--- src/rtl/k_and_s_pkg.sv ---
// Shared types for the K&S processor: decoder output encoding, control FSM
// states, ALU operation codes and small decode helpers.
package k_and_s_pkg;

  localparam int unsigned DECODE_W = 5;
  localparam int unsigned STATE_W  = 4;
  localparam int unsigned OP_W     = 2;

  // Codes above I_HALT are undefined and reach the control unit as illegal.
  typedef enum logic [DECODE_W-1:0] {
    I_NOP    = 5'd0,
    I_LOAD   = 5'd1,
    I_STORE  = 5'd2,
    I_MOVE   = 5'd3,
    I_ADD    = 5'd4,
    I_SUB    = 5'd5,
    I_AND    = 5'd6,
    I_OR     = 5'd7,
    I_BRANCH = 5'd8,
    I_BZERO  = 5'd9,
    I_BNZERO = 5'd10,
    I_BNEG   = 5'd11,
    I_BNNEG  = 5'd12,
    I_BOV    = 5'd13,
    I_BNOV   = 5'd14,
    I_HALT   = 5'd15
  } decoded_instruction_type;

  typedef enum logic [STATE_W-1:0] {
    S_FETCH,
    S_DECODE,
    S_LOAD1,
    S_LOAD2,
    S_STORE,
    S_MOVE,
    S_ALU,
    S_BRANCH,
    S_HALT
  } ctrl_state_t;

  localparam logic [OP_W-1:0] OP_ADD = 2'b00;
  localparam logic [OP_W-1:0] OP_SUB = 2'b01;
  localparam logic [OP_W-1:0] OP_AND = 2'b10;
  localparam logic [OP_W-1:0] OP_OR  = 2'b11;

  // Branch condition evaluated against the registered ALU flags.
  function automatic logic branch_taken(
    input decoded_instruction_type instr,
    input logic                    zero,
    input logic                    neg,
    input logic                    sovf
  );
    logic taken;
    taken = 1'b0;
    case (instr)
      I_BRANCH: taken = 1'b1;
      I_BZERO:  taken = zero;
      I_BNZERO: taken = ~zero;
      I_BNEG:   taken = neg;
      I_BNNEG:  taken = ~neg;
      I_BOV:    taken = sovf;
      I_BNOV:   taken = ~sovf;
      default:  taken = 1'b0;
    endcase
    return taken;
  endfunction

endpackage

--- src/rtl/control_unit.sv ---
// Multi-cycle Moore control FSM for the K&S processor plus a saturating
// retired-instruction counter.
// Ports:
//   clk, rst_n (synchronous, active-high)  clock and reset
//   decoded_instruction                     decoded IR contents from data_path
//   zero_op/neg_op/unsigned_overflow/signed_overflow  registered ALU flags
//   branch, pc_enable, ir_enable, addr_sel, c_sel, operation,
//   write_reg_enable, flags_reg_enable, ram_write_enable  data_path/RAM strobes
//   halt, illegal_instr                     status
//   retired_count                           completed instructions, saturating
module control_unit
  import k_and_s_pkg::*;
#(
  parameter int unsigned CNT_W           = 16,
  parameter bit          HALT_ON_ILLEGAL = 1'b0
) (
  input  logic                    clk,
  input  logic                    rst_n,
  input  decoded_instruction_type decoded_instruction,
  input  logic                    zero_op,
  input  logic                    neg_op,
  input  logic                    unsigned_overflow,
  input  logic                    signed_overflow,
  output logic                    branch,
  output logic                    pc_enable,
  output logic                    ir_enable,
  output logic                    addr_sel,
  output logic                    c_sel,
  output logic [OP_W-1:0]         operation,
  output logic                    write_reg_enable,
  output logic                    flags_reg_enable,
  output logic                    ram_write_enable,
  output logic                    halt,
  output logic                    illegal_instr,
  output logic [CNT_W-1:0]        retired_count
);

  ctrl_state_t      state;
  ctrl_state_t      state_next;
  logic [CNT_W-1:0] count;
  logic             count_inc;
  logic             unused_flags;

  // No instruction in this ISA branches on carry.
  assign unused_flags = unsigned_overflow;

  // State register; reset wins even in the middle of an instruction.
  always_ff @(posedge clk) begin
    if (rst_n) state <= S_FETCH;
    else       state <= state_next;
  end

  // Next-state logic.
  always_comb begin
    state_next = state;
    case (state)
      S_FETCH:  state_next = S_DECODE;
      S_DECODE: begin
        case (decoded_instruction)
          I_NOP:    state_next = S_FETCH;
          I_LOAD:   state_next = S_LOAD1;
          I_STORE:  state_next = S_STORE;
          I_MOVE:   state_next = S_MOVE;
          I_ADD, I_SUB, I_AND, I_OR:
                    state_next = S_ALU;
          I_BRANCH, I_BZERO, I_BNZERO, I_BNEG, I_BNNEG, I_BOV, I_BNOV:
                    state_next = S_BRANCH;
          I_HALT:   state_next = S_HALT;
          default:  state_next = HALT_ON_ILLEGAL ? S_HALT : S_FETCH;
        endcase
      end
      S_LOAD1:  state_next = S_LOAD2;
      S_LOAD2:  state_next = S_FETCH;
      S_STORE:  state_next = S_FETCH;
      S_MOVE:   state_next = S_FETCH;
      S_ALU:    state_next = S_FETCH;
      S_BRANCH: state_next = S_FETCH;
      S_HALT:   state_next = S_HALT;
      default:  state_next = S_FETCH;
    endcase
  end

  // Output decode; everything is held low while reset is asserted.
  always_comb begin
    branch           = 1'b0;
    pc_enable        = 1'b0;
    ir_enable        = 1'b0;
    addr_sel         = 1'b0;
    c_sel            = 1'b0;
    operation        = OP_ADD;
    write_reg_enable = 1'b0;
    flags_reg_enable = 1'b0;
    ram_write_enable = 1'b0;
    halt             = 1'b0;
    illegal_instr    = 1'b0;
    if (!rst_n) begin
      case (state)
        S_FETCH:  ir_enable = 1'b1;
        S_DECODE: begin
          pc_enable = 1'b1;
          illegal_instr = (decoded_instruction > I_HALT);
        end
        S_LOAD1:  addr_sel = 1'b1;
        S_LOAD2: begin
          addr_sel         = 1'b1;
          c_sel            = 1'b1;
          write_reg_enable = 1'b1;
        end
        S_STORE: begin
          addr_sel         = 1'b1;
          ram_write_enable = 1'b1;
        end
        S_ALU: begin
          case (decoded_instruction)
            I_SUB:   operation = OP_SUB;
            I_AND:   operation = OP_AND;
            I_OR:    operation = OP_OR;
            default: operation = OP_ADD;
          endcase
          write_reg_enable = 1'b1;
          flags_reg_enable = 1'b1;
        end
        // MOVE rd, rs is issued as rs OR rs.
        S_MOVE: begin
          operation        = OP_OR;
          write_reg_enable = 1'b1;
        end
        S_BRANCH: begin
          if (branch_taken(decoded_instruction, zero_op, neg_op, signed_overflow)) begin
            branch    = 1'b1;
            pc_enable = 1'b1;
          end
        end
        S_HALT:   halt = 1'b1;
        default:  ;
      endcase
    end
  end

  // An instruction retires on its return to fetch, or when HALT takes effect.
  assign count_inc = (state_next == S_FETCH) ||
                     ((state == S_DECODE) && (decoded_instruction == I_HALT));

  always_ff @(posedge clk) begin
    if (rst_n) begin
      count <= '0;
    end else if (count_inc && (count != {CNT_W{1'b1}})) begin
      count <= count + CNT_W'(1);
    end
  end

  assign retired_count = rst_n ? '0 : count;

endmodule

--- config.mk ---
export PLATFORM = ihp-sg13g2
export DESIGN_NAME = control_unit
export DESIGN_NICKNAME = d
export VERILOG_FILES = /design/src/rtl/k_and_s_pkg.sv /design/src/rtl/control_unit.sv
export SDC_FILE = /design/constraint.sdc
export NUM_CORES = 1
export LEC_CHECK = 0
export BUFFER_PORTS_ARGS = -buffer_cell sg13g2_buf_4
export CORE_MARGIN = 24
export CORE_UTILIZATION = 40
export DETAILED_ROUTE_END_ITERATION = 10
export MAX_ROUTING_LAYER = Metal4
export SETUP_SLACK_MARGIN = 0.3
export SLEW_MARGIN = 5
export SYNTH_ARGS = -nofsm -noshare
export SYNTH_HDL_FRONTEND = slang
export SYNTH_SLANG_ARGS = --single-unit
--- constraint.sdc ---
create_clock -name clk -period 1 [get_ports clk]
set_input_delay 0.2 -clock clk [delete_from_list [all_inputs] [get_ports clk]]
set_output_delay 0.2 -clock clk [all_outputs]
set_load 0.03 [all_outputs]
--- ihp-sg13g2_excerpts/config.mk ---
# Some lines of ihp-sg13g2/config.mk
# The design's config.mk overrides what is set with ?=.
export DONT_USE_CELLS += \
sg13g2_lgcp_1 \
sg13g2_sighold \
sg13g2_slgcp_1 \
sg13g2_dfrbp_2
export MIN_ROUTING_LAYER    ?= Metal2
export MAX_ROUTING_LAYER    ?= Metal5
--- ihp-sg13g2_excerpts/tech.lef ---
# Some lines of ihp-sg13g2/lef/sg13g2_tech.lef
LAYER Metal1
  TYPE ROUTING ;
  DIRECTION HORIZONTAL ;
  PITCH 0.42 ;
  WIDTH 0.16 ;
END Metal1
LAYER Metal2
  TYPE ROUTING ;
  DIRECTION VERTICAL ;
  PITCH 0.48 ;
  WIDTH 0.20 ;
END Metal2
LAYER Metal3
  TYPE ROUTING ;
  DIRECTION HORIZONTAL ;
  PITCH 0.42 ;
  WIDTH 0.20 ;
END Metal3
LAYER Metal4
  TYPE ROUTING ;
  DIRECTION VERTICAL ;
  PITCH 0.48 ;
  WIDTH 0.20 ;
END Metal4
LAYER Metal5
  TYPE ROUTING ;
  DIRECTION HORIZONTAL ;
  PITCH 0.42 ;
  WIDTH 0.20 ;
END Metal5
# Some lines of ihp-sg13g2/lef/sg13g2_stdcell.lef
SITE CoreSite
  CLASS CORE ;
  SIZE 0.48 BY 3.78 ;
END CoreSite
--- ihp-sg13g2_excerpts/setRC.tcl ---
# Some lines of ihp-sg13g2/setRC.tcl
# Resistance in kohm and capacitance in pF, per um of wire. Final timing uses extracted values instead.
set_layer_rc -layer Metal2 -resistance 2.53519E-03 -capacitance 1.69121E-04
set_layer_rc -layer Metal3 -resistance 1.54329E-03 -capacitance 1.82832E-04
set_layer_rc -layer Metal4 -resistance 6.31424E-04 -capacitance 1.66454E-04
set_layer_rc -layer Metal5 -resistance 6.84051E-04 -capacitance 8.57431E-05
set_wire_rc -signal -resistance 2.07259E-03 -capacitance 1.73072E-04
set_wire_rc -clock -resistance 2.48603E-03 -capacitance 1.44812E-04
--- ihp-sg13g2_excerpts/cells.lib ---
/* An excerpt, not the whole library; the values are those that the flow read. Cells: for some kinds
   of gate, the type with the most total area after synthesis of the first run. Some cells of the
   worst setup path after layout of the first run are included. Delay tables are given for some arcs
   of that path, cut to the rows and columns near its slews and loads. Of an arc's conditions, only
   those that set its delay on the path are kept. Further tables are examples, with their first few
   index points only. Other cells, attributes and tables are omitted. */
/* ihp-sg13g2/lib/sg13g2_stdcell_typ_1p20V_25C.lib */
library (sg13g2_stdcell_typ_1p20V_25C) {
  delay_model : table_lookup;
  capacitive_load_unit (1,pf);
  leakage_power_unit : "1pW";
  time_unit : "1ns";
  voltage_unit : "1V";
  nom_temperature : 25;
  nom_voltage : 1.2;
  operating_conditions (sg13g2_stdcell_typ_1p20V_25C) {
    process : 1;
    temperature : 25;
    voltage : 1.2;
  }
  lu_table_template (TIMING_DELAY_7x7ds1) {
    variable_1 : input_net_transition;
    variable_2 : total_output_net_capacitance;
  }
  power_lut_template (passive_POWER_7x1ds1) {
    variable_1 : input_transition_time;
  }
  cell (sg13g2_a21oi_1) {
    area : 9.072;
    cell_leakage_power : 114.477;
    pin (Y) {
      direction : "output";
      function : "!((A1*A2)+B1)";
      max_capacitance : 0.3;
    }
    pin (A1) {
      direction : "input";
      capacitance : 0.00301392;
    }
    pin (A2) {
      direction : "input";
      capacitance : 0.00304949;
    }
    pin (B1) {
      direction : "input";
      capacitance : 0.00287829;
    }
  }
  cell (sg13g2_a22oi_1) {
    area : 10.8486;
    pin (Y) {
      direction : "output";
      function : "!((A1*A2)+(B1*B2))";
      max_capacitance : 0.3;
      timing () {
        related_pin : "B1";
        timing_sense : negative_unate;
        timing_type : combinational;
        when : "(A1 * !A2)";
        cell_fall (TIMING_DELAY_7x7ds1) {
          index_1 ("0.0186, 0.0966");
          index_2 ("0.001, 0.0234, 0.039");
          values ( \
            "0.0392895, 0.132523, 0.196442", \
            "0.0650739, 0.169775, 0.234439" \
          );
        }
      }
    }
    pin (A1) {
      direction : "input";
      capacitance : 0.00310361;
    }
    pin (A2) {
      direction : "input";
      capacitance : 0.00309569;
    }
    pin (B1) {
      direction : "input";
      capacitance : 0.00303787;
    }
    pin (B2) {
      direction : "input";
      capacitance : 0.00301539;
    }
  }
  cell (sg13g2_buf_1) {
    area : 7.2576;
    pin (X) {
      direction : "output";
      function : "A";
      max_capacitance : 0.3;
      timing () {
        related_pin : "A";
        timing_sense : positive_unate;
        timing_type : combinational;
        cell_rise (TIMING_DELAY_7x7ds1) {
          index_1 ("0.0186, 0.0966, 0.174, 0.3294");
          index_2 ("0.001, 0.0234");
          values ( \
            "0.0497009, 0.115315", \
            "0.0829743, 0.149228", \
            "0.103788, 0.170779", \
            "0.132908, 0.202704" \
          );
        }
      }
    }
    pin (A) {
      direction : "input";
      capacitance : 0.00226339;
    }
  }
  cell (sg13g2_buf_8) {
    area : 23.5872;
    pin (X) {
      direction : "output";
      function : "A";
      max_capacitance : 2.4;
      timing () {
        related_pin : "A";
        timing_sense : positive_unate;
        timing_type : combinational;
        cell_rise (TIMING_DELAY_7x7ds1) {
          index_1 ("0.0186, 0.0966, 0.174");
          index_2 ("0.001, 0.1872");
          values ( \
            "0.0558704, 0.128711", \
            "0.0936785, 0.167695", \
            "0.118276, 0.194256" \
          );
        }
      }
    }
    pin (A) {
      direction : "input";
      capacitance : 0.00856578;
    }
  }
  cell (sg13g2_dfrbpq_1) {
    area : 48.9888;
    cell_leakage_power : 510.516;
    pin (Q) {
      direction : "output";
      function : "IQ";
      max_capacitance : 0.3;
    }
    pin (CLK) {
      direction : "input";
      capacitance : 0.00276968;
      internal_power () {
        rise_power (passive_POWER_7x1ds1) {
          index_1 ("0.0186, 0.0966");
          values ( \
            "0.0110468, 0.0106605" \
          );
        }
      }
    }
    pin (D) {
      direction : "input";
      capacitance : 0.00141962;
    }
    pin (RESET_B) {
      direction : "input";
      capacitance : 0.00508666;
    }
    ff (IQ,IQN) {
      clear : "RESET_B'";
      clocked_on : "CLK";
      next_state : "D";
    }
  }
  cell (sg13g2_dfrbpq_2) {
    area : 50.8032;
    pin (Q) {
      direction : "output";
      function : "IQ";
      max_capacitance : 0.6;
      timing () {
        related_pin : "CLK";
        timing_sense : non_unate;
        timing_type : rising_edge;
        cell_rise (TIMING_DELAY_7x7ds1) {
          index_1 ("0.0186, 0.0966, 0.174");
          index_2 ("0.001, 0.0468");
          values ( \
            "0.167479, 0.239245", \
            "0.205028, 0.276785", \
            "0.230715, 0.302456" \
          );
        }
      }
    }
    pin (CLK) {
      direction : "input";
      capacitance : 0.00277906;
    }
    pin (D) {
      direction : "input";
      capacitance : 0.00142328;
    }
    pin (RESET_B) {
      direction : "input";
      capacitance : 0.00513072;
    }
    ff (IQ,IQN) {
      clear : "RESET_B'";
      clocked_on : "CLK";
      next_state : "D";
    }
  }
  cell (sg13g2_inv_8) {
    area : 18.144;
    pin (Y) {
      direction : "output";
      function : "!(A)";
      max_capacitance : 2.4;
      timing () {
        related_pin : "A";
        timing_sense : negative_unate;
        timing_type : combinational;
        cell_fall (TIMING_DELAY_7x7ds1) {
          index_1 ("0.0186, 0.0966, 0.174");
          index_2 ("0.001, 0.1872, 0.312");
          values ( \
            "0.0159371, 0.0723144, 0.107146", \
            "0.0310848, 0.117886, 0.155919", \
            "0.0387197, 0.151832, 0.196554" \
          );
        }
      }
    }
    pin (A) {
      direction : "input";
      capacitance : 0.0224507;
    }
  }
  cell (sg13g2_nand4_1) {
    area : 10.8864;
    cell_leakage_power : 91.5718;
    pin (Y) {
      direction : "output";
      function : "!(A*B*C*D)";
      max_capacitance : 0.3;
    }
    pin (A) {
      direction : "input";
      capacitance : 0.00287103;
    }
    pin (B) {
      direction : "input";
      capacitance : 0.00301034;
    }
    pin (C) {
      direction : "input";
      capacitance : 0.00302907;
    }
    pin (D) {
      direction : "input";
      capacitance : 0.00299934;
    }
  }
  cell (sg13g2_nor2b_1) {
    area : 9.072;
    cell_leakage_power : 130.258;
    pin (Y) {
      direction : "output";
      function : "!(A+!B_N)";
      max_capacitance : 0.3;
    }
    pin (A) {
      direction : "input";
      capacitance : 0.00292348;
    }
    pin (B_N) {
      direction : "input";
      capacitance : 0.00226593;
    }
  }
  cell (sg13g2_nor3_2) {
    area : 16.3296;
    pin (Y) {
      direction : "output";
      function : "!(A+B+C)";
      max_capacitance : 0.6;
      timing () {
        related_pin : "B";
        timing_sense : negative_unate;
        timing_type : combinational;
        cell_rise (TIMING_DELAY_7x7ds1) {
          index_1 ("0.0186, 0.0966");
          index_2 ("0.001, 0.0468");
          values ( \
            "0.0646975, 0.269395", \
            "0.0892436, 0.298488" \
          );
        }
      }
    }
    pin (A) {
      direction : "input";
      capacitance : 0.00575969;
    }
    pin (B) {
      direction : "input";
      capacitance : 0.0057518;
    }
    pin (C) {
      direction : "input";
      capacitance : 0.00557185;
    }
  }
  cell (sg13g2_nor4_2) {
    area : 21.7728;
    pin (Y) {
      direction : "output";
      function : "!(A+B+C+D)";
      max_capacitance : 0.6;
      timing () {
        related_pin : "D";
        timing_sense : negative_unate;
        timing_type : combinational;
        cell_rise (TIMING_DELAY_7x7ds1) {
          index_1 ("0.0186, 0.0966, 0.174");
          index_2 ("0.001, 0.0468");
          values ( \
            "0.0622659, 0.339914", \
            "0.0865372, 0.365531", \
            "0.10441, 0.392836" \
          );
        }
      }
    }
    pin (A) {
      direction : "input";
      capacitance : 0.00575888;
    }
    pin (B) {
      direction : "input";
      capacitance : 0.00571716;
    }
    pin (C) {
      direction : "input";
      capacitance : 0.00567206;
    }
    pin (D) {
      direction : "input";
      capacitance : 0.00553397;
    }
  }
  cell (sg13g2_o21ai_1) {
    area : 9.072;
    cell_leakage_power : 126.64;
    pin (Y) {
      direction : "output";
      function : "!((A1+A2)*B1)";
      max_capacitance : 0.3;
    }
    pin (A1) {
      direction : "input";
      capacitance : 0.00337155;
    }
    pin (A2) {
      direction : "input";
      capacitance : 0.0033406;
    }
    pin (B1) {
      direction : "input";
      capacitance : 0.00320963;
    }
  }
}
; Yosys cells after proc, flatten, opt, wreduce, memory -nomap -nowiden
; Memory sizes are Yosys's and may differ from the RTL's.
; Cells that the tools add are included.
[op_classes]
bitwise_logic = 3
n_mux = 30
magnitude_cmp = 1
n_addsub = 1
n_eq_ne = 20
reduce_logical = 7
[ops]
columns = cell, count
row1 = 5-bit by 4-bit equality test with 1-bit output (second input constant), 8
row2 = 1-bit 2-to-1 mux, 22
row3 = 16-bit by 1-bit adder with 16-bit output (second input constant), 1
row4 = 4-bit by 3-bit equality test with 1-bit output (second input constant), 4
row5 = 16-bit 2-to-1 mux, 1
row6 = 16-bit != test (second input constant), 1
row7 = 4-bit one-hot mux with 4 select lines, 1
row8 = 5-bit by 3-bit equality test with 1-bit output (second input constant), 3
row9 = 4-bit by 2-bit equality test with 1-bit output (second input constant), 2
row10 = 4-bit logical NOT, 2
row11 = 1-bit one-hot mux with 7 select lines, 1
row12 = 2-bit one-hot mux with 3 select lines, 1
row13 = 3-bit OR reduction, 2
row14 = 5-bit by 4-bit > comparator with 1-bit output (second input constant), 1
row15 = 4-bit by 1-bit equality test with 1-bit output (second input constant), 1
row16 = 4-bit equality test (second input constant), 1
row17 = 4-bit 2-to-1 mux, 1
row18 = 2-bit one-hot mux with 2 select lines, 1
row19 = 1-bit inverter, 3
row20 = 1-bit logical AND, 2
row21 = 2-bit 2-to-1 mux, 1
row22 = 1-bit one-hot mux with 2 select lines, 1
row23 = 1-bit logical OR, 1
[word_totals]
out_inout_bits = 28
register_bits = 20
word_cells = 65
mem_bits_ro = 64
mem_count = 1
[mem_list]
columns = name, depth, width, rd, rd_ports_with_merged_regs, wr, line
row1 = (name not given), 16, 4, 1, 0, 0, control_unit.sv:59  ; case (decoded_instruction)

; Longest topological paths before layout
; Gate-level depths: netlist of the first run.
[depth]
depth_word = 7
mapped_depth = 7
depth_no_buf = 5

; Least setup slack after synthesis of the first run
; Ideal clock, no wire load.
[synth_path]
path_kind = register to output
startpoint = register state[0]
endpoint = output port pc_enable
stages_incl_launch_ff = 6
arrival_time_ps = 1152
path_slack_ps = -352
path_buffers = 0
path_cell_list = dfrbpq_1 > inv_1 > nor3_1 > nand4_1 > nor3_1 > or2_1
[synth_between]
elab_chain_len = 3
word_cells_on_any_way = 4
classes_between = eq/ne (2) / mux (2)
[synth_lines]
columns = item, line
row1 = start: declaration, control_unit.sv:38  ; ctrl_state_t state;
row2 = start signal: assignment, control_unit.sv:50  ; else state <= state_next;
row3 = 4-bit by 3-bit equality test with 1-bit output / 4-bit by 1-bit equality test with 1-bit output (equally long branches), control_unit.sv:97  ; case (state)
row4 = 1-bit one-hot mux with 2 select lines (*), control_unit.sv:97
row5 = 1-bit 2-to-1 mux (*), control_unit.sv:96  ; if (!rst_n) begin
row6 = end: declaration, control_unit.sv:25  ; output logic pc_enable,
; Every way passes the cells marked *; elsewhere a longest branch is shown, timed or not.

; Worst setup path in the final report of the first run
[layout_path]
startpoint = register state[0]
endpoint = register state[3]
[layout_between]
elab_chain_len = 2
word_cells_on_any_way = 5
classes_between = eq/ne (3) / mux (1) / reduce/logical (1)
[layout_lines]
columns = item, line
row1 = 4-bit equality test (tied with other cells), control_unit.sv:56  ; case (state)
row2 = 4-bit one-hot mux with 4 select lines (*), control_unit.sv:56
; Marked as above.
; A chain may end at the register's enable or synchronous reset.

; The excerpt's cells in the synthesized netlist of the first run
[synth_cell_usage]
columns = cell, count, area_um2
row1 = dfrbpq_1, 20, 979.8
row2 = nand4_1, 17, 185.1
row3 = nor2b_1, 18, 163.3
row4 = a21oi_1, 10, 90.7
row5 = o21ai_1, 9, 81.6
row6 = buf_8, 2, 47.2
row7 = buf_1, 6, 43.5
row8 = a22oi_1, 3, 32.5
row9 = nor3_2, 1, 16.3
row10 = types not in the excerpt (21), 101, 961.6
row11 = total, 187, 2601.7

; Slew, load and delay along the final worst setup path of the first run
; Loads are pin plus wire capacitance. Wire resistance can move a delay away from a plain table lookup.
[layout_path_start]
path_kind = register to register
launch_clk_at_ns = 0.1917
[layout_path_arcs]
columns = cell, pins, edges, wire_delay_in_ns, input_slew_ns, fanout, output_load_pF, cell_delay_ns
row1 = dfrbpq_2, CLK->Q, rise->rise, 0.0000, 0.0439, 2, 0.0206, 0.2102
row2 = buf_8, A->X, rise->rise, 0.0004, 0.0540, 2, 0.0365, 0.0868
row3 = inv_8, A->Y, rise->fall, 0.0005, 0.0319, 3, 0.0139, 0.0228
row4 = nor3_2, B->Y, fall->rise, 0.0000, 0.0138, 2, 0.0130, 0.1168
row5 = buf_1, A->X, rise->rise, 0.0001, 0.1181, 1, 0.0083, 0.1103
row6 = buf_1, A->X, rise->rise, 0.0002, 0.0452, 1, 0.0080, 0.0814
row7 = buf_1, A->X, rise->rise, 0.0001, 0.0418, 1, 0.0070, 0.0770
row8 = buf_1, A->X, rise->rise, 0.0001, 0.0378, 1, 0.0054, 0.0708
row9 = buf_1, A->X, rise->rise, 0.0001, 0.0318, 1, 0.0046, 0.0657
row10 = buf_1, A->X, rise->rise, 0.0001, 0.0284, 1, 0.0055, 0.0670
row11 = buf_1, A->X, rise->rise, 0.0001, 0.0318, 1, 0.0096, 0.0805
row12 = buf_1, A->X, rise->rise, 0.0002, 0.0478, 1, 0.0075, 0.0813
row13 = a22oi_1, B1->Y, rise->fall, 0.0001, 0.0401, 1, 0.0103, 0.0862
row14 = nor4_2, D->Y, fall->rise, 0.0002, 0.1064, 1, 0.0029, 0.1005
[layout_path_end]
arrival_time_ns = 1.4511
required_time_ns = 1.0581
path_slack_ns = -0.3929

==> metrics, run 1 <==
slew of the pin with the lowest slew margin 187.7 ps; area of the multi-input gates 1640 sq um; TritonCTS clock tree built; std cell rows 20; Layout Area Growth over Synthesis 100.0%; synthesized area per cell 13.91 sq um; Final Instance Area around 5200 sq um; VDD IR-drop max 4258 uV; DP Area 3915 sq um; most common cell in the netlist dfrbpq_1; RR Startpoint state[0]$_SDFF_PP0_; n_diodes 0; Cell Area, Synth 2602 sq um; worst setup path category reg2reg; clock-pin transition on the worst setup and hold timing paths 40 ps; Crit. End Element flip-flop; vias 2108; Hold-fix buffers, CTS 0; final WL 9647 microns; CP arrival 1450 ps; Worst Path Max Fanout 3; Worst-Skew Late Latency 190 ps; max-fanout violation count 0; sequential area share after synthesis between 30% and 40%; hpwl dp between 5000 and 6000 microns; Worst Setup SP state[0]$_SDFF_PP0_; # Taps 0; Vias/cell 5.905; status finished, violations left; CP required 1060 ps; period utilization 139.3%; Clock Sinks 20; largest net degree at the start of global routing 9; top_reg_cell synth dfrbpq_1; hold path start rst_n; Initial DRT Pass Iterations 4; startpoint types flip-flop; worst reg2reg setup slack -390 ps; Final Skew 4.008 ps; largest cells by area after synthesis dfrbpq_1, nand4_1, nor2b_1; Leakage 122.6 nW; hold path cells 3; leading cell types by count after synthesis dfrbpq_1, nor2_1, nor2b_1; Yosys cell types 30; min cycle time layout between 1000 and 1500 ps; failing checks negative setup slack; r2r worst-path depth 13; setup total negative slack -6132 ps; first-pass GRT wire length 13140 microns; Finish-stage setup viols 30; clock tree buffer depth 2; dominant cell type by area after synthesis dfrbpq_1; Final WS setup -392.9 ps; PwrDens 378.8 nW/um^2; boundary pin count 39; IO Port Bufs 37; vias in the first global route slightly below 2000; Detail Route Antenna Nets 0; effective utilization at floorplan 42.68%; Max Freq approximately 720 MHz; Hold EP state[1]$_SDFF_PP0_; max-cap viol count 0; Synth top area share between 30% and 40%; 1st-iter DRT viols 186; Core Region 6096 sq um; fraction of layout instances using a drive strength above 1 a little under half; H-Tree Depth 2; Die Area 16550 sq um; Yosys reg bits 20; Pins Over Slew Limit 0; Layout Nets 367; chip width 128.7 microns; root buf cell buf_4; Residual DRC 0; Avg WL per Cell 27.02 microns; RSZ-0062 raised after global routing true; Worst Hold Class in2reg; GRT Total Usage 9.857%; CTS buffer count 5; initial antenna violation count 0; Synth Warn # 1; DIE HEIGHT 128.7 microns; Slew HR 92.51%; Hold Fails Final Rpt 0; GPL Wtd Cong 0.5848; Synth Instances 187; Overflow after GRT 0; Reg area 1016 sq um; fill count a little over 200; r2r endpoint state[3]$_SDFF_PP0_
-- area by class of cell --
| class | count | area share [%] |
|---|---|---|
| Multi-Input combinational cell | 142 | 31.52 |
| Timing Repair Buffer | 155 | 41.60 |
| Sequential cell | 20 | 19.53 |
| Inverter | 12 | 2.755 |
| Clock buffer | 8 | 1.813 |
| Tie cell | 20 | 2.789 |
-- critical path, cell delays in order, from the launching register on --
cell	delay, ps
dfrbpq_2	210
buf_8	90
inv_8	20
nor3_2	120
buf_1	110
buf_1	80
buf_1	80
buf_1	70
buf_1	70
buf_1	70
buf_1	80
buf_1	80
a22oi_1	90
nor4_2	100
-- cell families after synthesis --
kind of cell	synth area share [%]
multiplexers	1.395
AO/OA/AOI/OAI	10.60
buffers and inverters	7.601
AND/OR/NAND/NOR	40.24
other	0.2790
XOR/XNOR	2.232
flip-flops	37.66
-- through the flow --
step	utilization, %	power (mW)	setup slack [ps]	hold WS, ps	cells
finish	85.36	1.971	-392.9	294.2	357
CTS	79.70	1.907	-216.5	264.0	341
floorplan	-	1.314	-183.9	287.8	206
global route	85.36	2.038	-464.5	296.6	357
detailed placement	64.23	1.421	-234.9	373.8	304
global placement	64.23	1.410	-202.5	359.8	304
-- worst max-delay path by stage --
stage	depth (start not counted)	slack [ps]	endpoint
6_report	13	-390	state[3]$_SDFF_PP0_
5_1_grt	13	-460	state[3]$_SDFF_PP0_
4_1_cts	7	-220	pc_enable
3_5_place_dp	8	-230	pc_enable
3_3_place_gp	7	-200	count[11]$_SDFFE_PP0P_
2_1_floorplan	6	-180	pc_enable
-- repair_timing --
action / CTS / global route
setup buffers: 29 / 16
endpoints found under the setup margin: 48 / 48
hold endpoints to repair: 0 / 0
gates resized for setup: 99 / 28
pin swaps: 33 / 33
-- routing by layer --
| metal | vias to the layer above | track usage [%] | routed length (microns) |
|---|---|---|---|
| Metal4 | 0 | 0.4871 | 1005 |
| Metal1 | 1009 | - | - |
| Metal5 | - | - | 0 |
| Metal2 | 968 | 20.46 | 5441 |
| Metal3 | 131 | 8.913 | 3200 |
-- power breakdown --
part | switching, mW | internal (mW) | total, mW
Clock | 0.194 | 0.218 | 0.412
Sequential | 0.00958 | 1.11 | 1.12
Combinational | 0.211 | 0.228 | 0.439
Total | 0.415 | 1.56 | 1.97
-- placed cells by master (no fill, tap or decap), types with 3 or more instances in the layout --
| cell | count |
|---|---|
| inv_8 | 5 |
| nor2_1 | 10 |
| a21oi_2 | 5 |
| xor2_1 | 4 |
| or3_1 | 3 |
| buf_4 | 21 |
| nand2_2 | 3 |
| a22oi_1 | 3 |
| nor3_2 | 10 |
| dfrbpq_2 | 20 |
| nand2_1 | 7 |
| buf_2 | 11 |
| a21oi_1 | 7 |
| o21ai_1 | 9 |
| and4_1 | 5 |
| inv_1 | 3 |
| nor2_2 | 8 |
| and2_2 | 5 |
| nor4_2 | 4 |
| buf_1 | 77 |
| nor2b_1 | 5 |
| nand4_1 | 17 |
| buf_8 | 53 |
| nor3_1 | 4 |
| nor2b_2 | 13 |
| nand3_1 | 5 |
| tiehi | 20 |
-- sequential cells by signal, indices dropped and copies added, names as in the netlist --
signal  count
count      16
state       4
Note: power is estimated with default switching activity, not from simulation.
==> inputs of run 2 (changes only) <==
==> constraint.sdc (replaced) <==
create_clock -name clk -period 1.39 [get_ports clk]
set_input_delay 0.278 -clock clk [delete_from_list [all_inputs] [get_ports clk]]
set_output_delay 0.278 -clock clk [all_outputs]
set_load 0.03 [all_outputs]
==> run 2 against run 1 <==
  * The run now ends clean
  * Sequential cell count unchanged
  * Routed wire length down 29%
  * Clock skew down 2.3 ps
  * Hold slack worse by 31 ps
  * Combinational power down 47%
  * Die area unchanged
  * Clock power down 36%
  * Clock-buffer cell count down 3
  * Register-to-register slack better by 500 ps
  * Sequential power down 28%
  * Non-clock buffer count down 59
  * Highest routed layer unchanged
==> metrics, run 2 (synthesis results as in run 1) <==
commonest non-fill, non-tap cell in the layout buf_1; std cell rows 20; Largest regs count x16, state x4; Layout Nets 308; Residual DRC 0; cells along the critical path buf_8, buf_1, nand2b_1, nor4_2, and2_1, buf_4; fill count approximately 330; Crit-path slowest cell dfrbpq_2; clock tree buffer depth 2; boundary pin count 39; Detail Route Antenna Nets 0; CP max stage delay 210 ps; Die Area roughly 17000 sq um; Leakage approximately 160 nW; CTS buffer count 5; Final Skew 1.715 ps; Initial DRT Pass Iterations 4; DIE HEIGHT 128.7 microns; Hold Fails Final Rpt 0; Worst-Skew Late Latency 190 ps; max-fanout violation count 0; # Taps 0; TritonCTS clock tree built; Pins Over Slew Limit 0; GRT Total Usage 7.759%; clock-pin transition on the worst setup and hold timing paths 40 ps; Slew HR around 91%; fraction of layout instances using a drive strength above 1 35.93%; initial antenna violation count 0; Biggest register count; first-pass GRT wire length 10300 microns; root buf cell buf_4; CP required approximately 1100 ps; 1st-iter DRT viols 110; Vias/cell roughly 5.7; Layout Area Growth over Synthesis 55.30%; CP arrival 1020 ps; Crit. End Element output pin; Bufs and invs on worst path 3; final WL 6853 microns; most frequent cells in the layout buf_1, buf_4, tiehi, nand4_1, nor2_1; VDD IR-drop max just under 4000 uV; chip width roughly 130 microns; status finished, final reports clean; PwrDens approximately 320 nW/um^2; RSZ-0062 raised after global routing true; n_diodes 0; Tot Pwr 1.301 mW; non-filler cells, final 295; vias in the first global route 1618; vias ~1700; worst setup path category reg2out; Avg WL per Cell 23.23 microns; Max Freq 770.1 MHz; max FFs per register 16; largest net degree at the start of global routing 9; slew of the pin with the lowest slew margin around 230 ps; Finish-stage setup viols 0; Final WS setup 91.39 ps; DP Worst Slack 41.67 ps; hpwl dp 4821 microns; effective utilization at floorplan approximately 43%; startpoint types flip-flop; H-Tree Depth 2; Overflow after GRT 0; min cycle time layout 1299 ps; Util after Layout 66.28%; IO Port Bufs 37; Worst Hold Class in2reg; placed insts roughly 250; Worst path top cell family by delay simple AND/OR/NAND/NOR gates; period utilization 93.43%; Core Region 6096 sq um; Hold-fix buffers, CTS 0; max-cap viol count 0; Worst Path Max Fanout 4; Clock Sinks 20; GPL Wtd Cong 0.5963; setup total negative slack 0 ps
[run 2: cell types whose count changed in the layout (fill, tap and decap cells not counted), sizes merged]
cell,before,now
buf,163,101
[run 2: stage by stage]
stage	instance area [sq um]	hold WS, ps
finish	4041	263.2
global route	4041	259.6
CTS	3825	257.0
detailed placement	3346	301.9
global placement	3346	297.2
floorplan	2832	272.5
[run 2: cell type report]
| type | instances | area, sq um | area share, % |
|---|---|---|---|
| tie | 20 | 145.2 | 3.592 |
| clock buffer | 5 | 72.58 | 1.796 |
| multi-input combinational | 142 | 1569 | 38.84 |
| sequential | 20 | 1003 | 24.83 |
| inverter | 12 | 74.39 | 1.841 |
| timing repair buffer | 96 | 1176 | 29.10 |
[run 2: power breakdown]
group / internal (mW) / switching (mW) / total, mW
Clock: 0.132 / 0.132 / 0.264
Combinational: 0.112 / 0.119 / 0.232
Sequential: 0.798 / 0.00738 / 0.805
Total: 1.04 / 0.258 / 1.30
[run 2: routing by layer]
metal / vias up / GRT usage [%] / wire (microns)
Metal3: 54 / 7.464 / 2440
Metal4: 0 / 0.08596 / 294
Metal1: 881 / - / -
Metal5: - / - / 0
Metal2: 758 / 15.82 / 4118
[run 2: worst register-to-register path: stages (launching register included)]
cell and delay, ps:
dfrbpq_2 210, buf_8 80, nor2_2 100, buf_1 100, buf_1 70, buf_1 70
buf_1 60, buf_1 70, buf_1 70, buf_1 70, buf_1 70, nand2_2 40
o21ai_1 40, nor2b_1 110
[run 2: worst paths after layout]
check                              from                    end  slack (ps)  cells past startpoint
setup / recovery    state[0]$_SDFF_PP0_          illegal_instr          90                      6
hold / removal                    rst_n    state[1]$_SDFF_PP0_         260                      2
setup reg to reg    state[0]$_SDFF_PP0_    state[1]$_SDFF_PP0_         110                     13
hold reg to reg   count[8]$_SDFFE_PP0P_  count[8]$_SDFFE_PP0P_         320                      2
[run 2: repair_timing]
action / in CTS / in global routing
cloned: 0 / 0
setup buffers: 24 / 15
pin swaps: 25 / 14
endpoints found under the setup margin: 33 / 32
gates resized for setup: 51 / 18
==> inputs of run 3 (changes only) <==
--- a/config.mk
+++ b/config.mk
@@ -10,6 +10,7 @@
 export CORE_UTILIZATION = 40
 export DETAILED_ROUTE_END_ITERATION = 10
 export MAX_ROUTING_LAYER = Metal4
+export REMOVE_ABC_BUFFERS = 1
 export SETUP_SLACK_MARGIN = 0.3
 export SLEW_MARGIN = 5
 export SYNTH_ARGS = -nofsm -noshare
==> run 3 against run 2 <==
  * Clock power is essentially flat
  * Hold slack gained 69 ps
  * Die area is the same
==> metrics, run 3 (synthesis results as in run 1) <==
Avg WL per Cell 22.37 microns; boundary pin count 39; worst setup path category in2reg; DIE HEIGHT 128.7 microns; Die Area 16550 sq um; max FFs per register 16; max-cap viol count 0; chip width 128.7 microns; root buf cell buf_4; TritonCTS clock tree built; DP Worst Slack -13.47 ps; Slew HR 93.14%; Final WS setup 4.913 ps; Core Region 6096 sq um; number of cells on the critical path 15; n_diodes 0; placed insts between 200 and 300; commonest non-fill, non-tap cell in the layout buf_1; clock tree buffer depth 2; PwrDens 312.4 nW/um^2; final WL approximately 7100 microns; Crit. End Element flip-flop; effective utilization at floorplan around 43%; 1st-iter DRT viols 73; CP arrival 1440 ps; Layout Nets 330; clock-pin transition on the worst setup and hold timing paths 50 ps; VDD IR-drop max between 4000 and 5000 uV; GRT Total Usage 8.054%; max-fanout violation count 0; Leakage 145.4 nW; largest net degree at the start of global routing 9; Bufs and invs on worst path 12; Layout Area Growth over Synthesis 65.97%; CTS buffer count 5; most frequent cells in the layout buf_1, buf_4, tiehi, nand4_1, buf_2; Largest regs count x16, state x4; std cell rows 20; Overflow after GRT 0; Final Instance Area 4318 sq um; Most Frequent Cell on Critical Path buf_1; WHS 331.9 ps; H-Tree Depth 2; CP required 1440 ps; cells along the critical path buf_4, inv_1, nor3_2, buf_1, buf_1, buf_1, buf_1, buf_2, buf_1, buf_1, buf_1, buf_1, buf_2, a22oi_1, nor4_2; Worst-Skew Late Latency ~190 ps; Final Skew 6.763 ps; initial antenna violation count 0; # Taps 0; vias in the first global route about 1700; fill count 294; Worst Path Max Fanout 7; Hold Fails Final Rpt 0; Residual DRC 0; Detail Route Antenna Nets 0; Max Freq 722.0 MHz; non-filler cells, final 317; GPL Wtd Cong 0.6110; r2r worst-path depth 14; fraction of layout instances using a drive strength above 1 35.65%; Finish-stage setup viols 0; hpwl dp 4605 microns; status finished, final reports clean; Initial DRT Pass Iterations 4; Worst path top cell family by delay buffers and inverters; RSZ-0062 raised after global routing true; hold path cells 2; DP Area 3290 sq um; startpoint types input port; IO Port Bufs 37; Vias/cell 5.587; Worst Hold Class reg2reg; min cycle time layout 1385 ps; Crit-path slowest cell nor4_2; first-pass GRT wire length 10760 microns; Biggest register count; Pins Over Slew Limit 0; CP max stage delay approximately 110 ps; vias 1771; slew of the pin with the lowest slew margin 172.0 ps; Clock Sinks 20; period utilization 99.65%
-- run 3: cell count changes in the layout (fill, tap and decap cells not counted), sizes merged --
cell and change:
buf +22
-- run 3: timing repair --
item,CTS,global route
gates resized for setup,53,35
hold buffers,0,0
setup buffers,52,10
setup endpoints to repair,32,35
pin swaps,24,9
-- run 3: per-stage QoR --
step	TNS [ps]	util [%]	total power, mW
detailed placement	-23.77	53.96	0.9707
global route	-314.8	70.83	1.401
finish	0	70.83	1.349
floorplan	-44.65	-	0.8924
CTS	0	66.76	1.315
global placement	0	53.96	0.9664
-- run 3: area by class of cell --
class | instances | area [sq um] | share of cell area [%]
Clock buffer | 5 | 72.58 | 1.681
Inverter | 12 | 79.83 | 1.849
Multi-Input combinational cell | 142 | 1569 | 36.34
Sequential cell | 20 | 994.3 | 23.03
Tie cell | 20 | 145.2 | 3.361
Timing Repair Buffer | 118 | 1457 | 33.74
-- run 3: worst paths after layout --
| check | slack, ps | end | start |
|---|---|---|---|
| min reg2reg | 330 | count[8]$_SDFFE_PP0P_ | count[8]$_SDFFE_PP0P_ |
| max | 5 | state[3]$_SDFF_PP0_ | decoded_instruction[3] |
| max reg2reg | 5 | state[3]$_SDFF_PP0_ | state[0]$_SDFF_PP0_ |
| min | 330 | count[8]$_SDFFE_PP0P_ | count[8]$_SDFFE_PP0P_ |
-- run 3: per-layer routing --
layer | vias up | routed length [microns] | global-route usage [%]
Metal5 | - | 0 | -
Metal4 | 0 | 310 | 0
Metal3 | 50 | 2688 | 7.816
Metal2 | 799 | 4094 | 16.42
Metal1 | 922 | - | -
-- run 3: tightest hold or removal path, cell delays in order, from the launching register on --
cell      delay (ps)
dfrbpq_1         200
a21oi_1           60
nor3_2            40
-- run 3: where the power goes --
group | switching [mW] | internal, mW
combinational | 0.131 | 0.148
clock | 0.134 | 0.132
sequential | 0.00746 | 0.796
total | 0.272 | 1.08
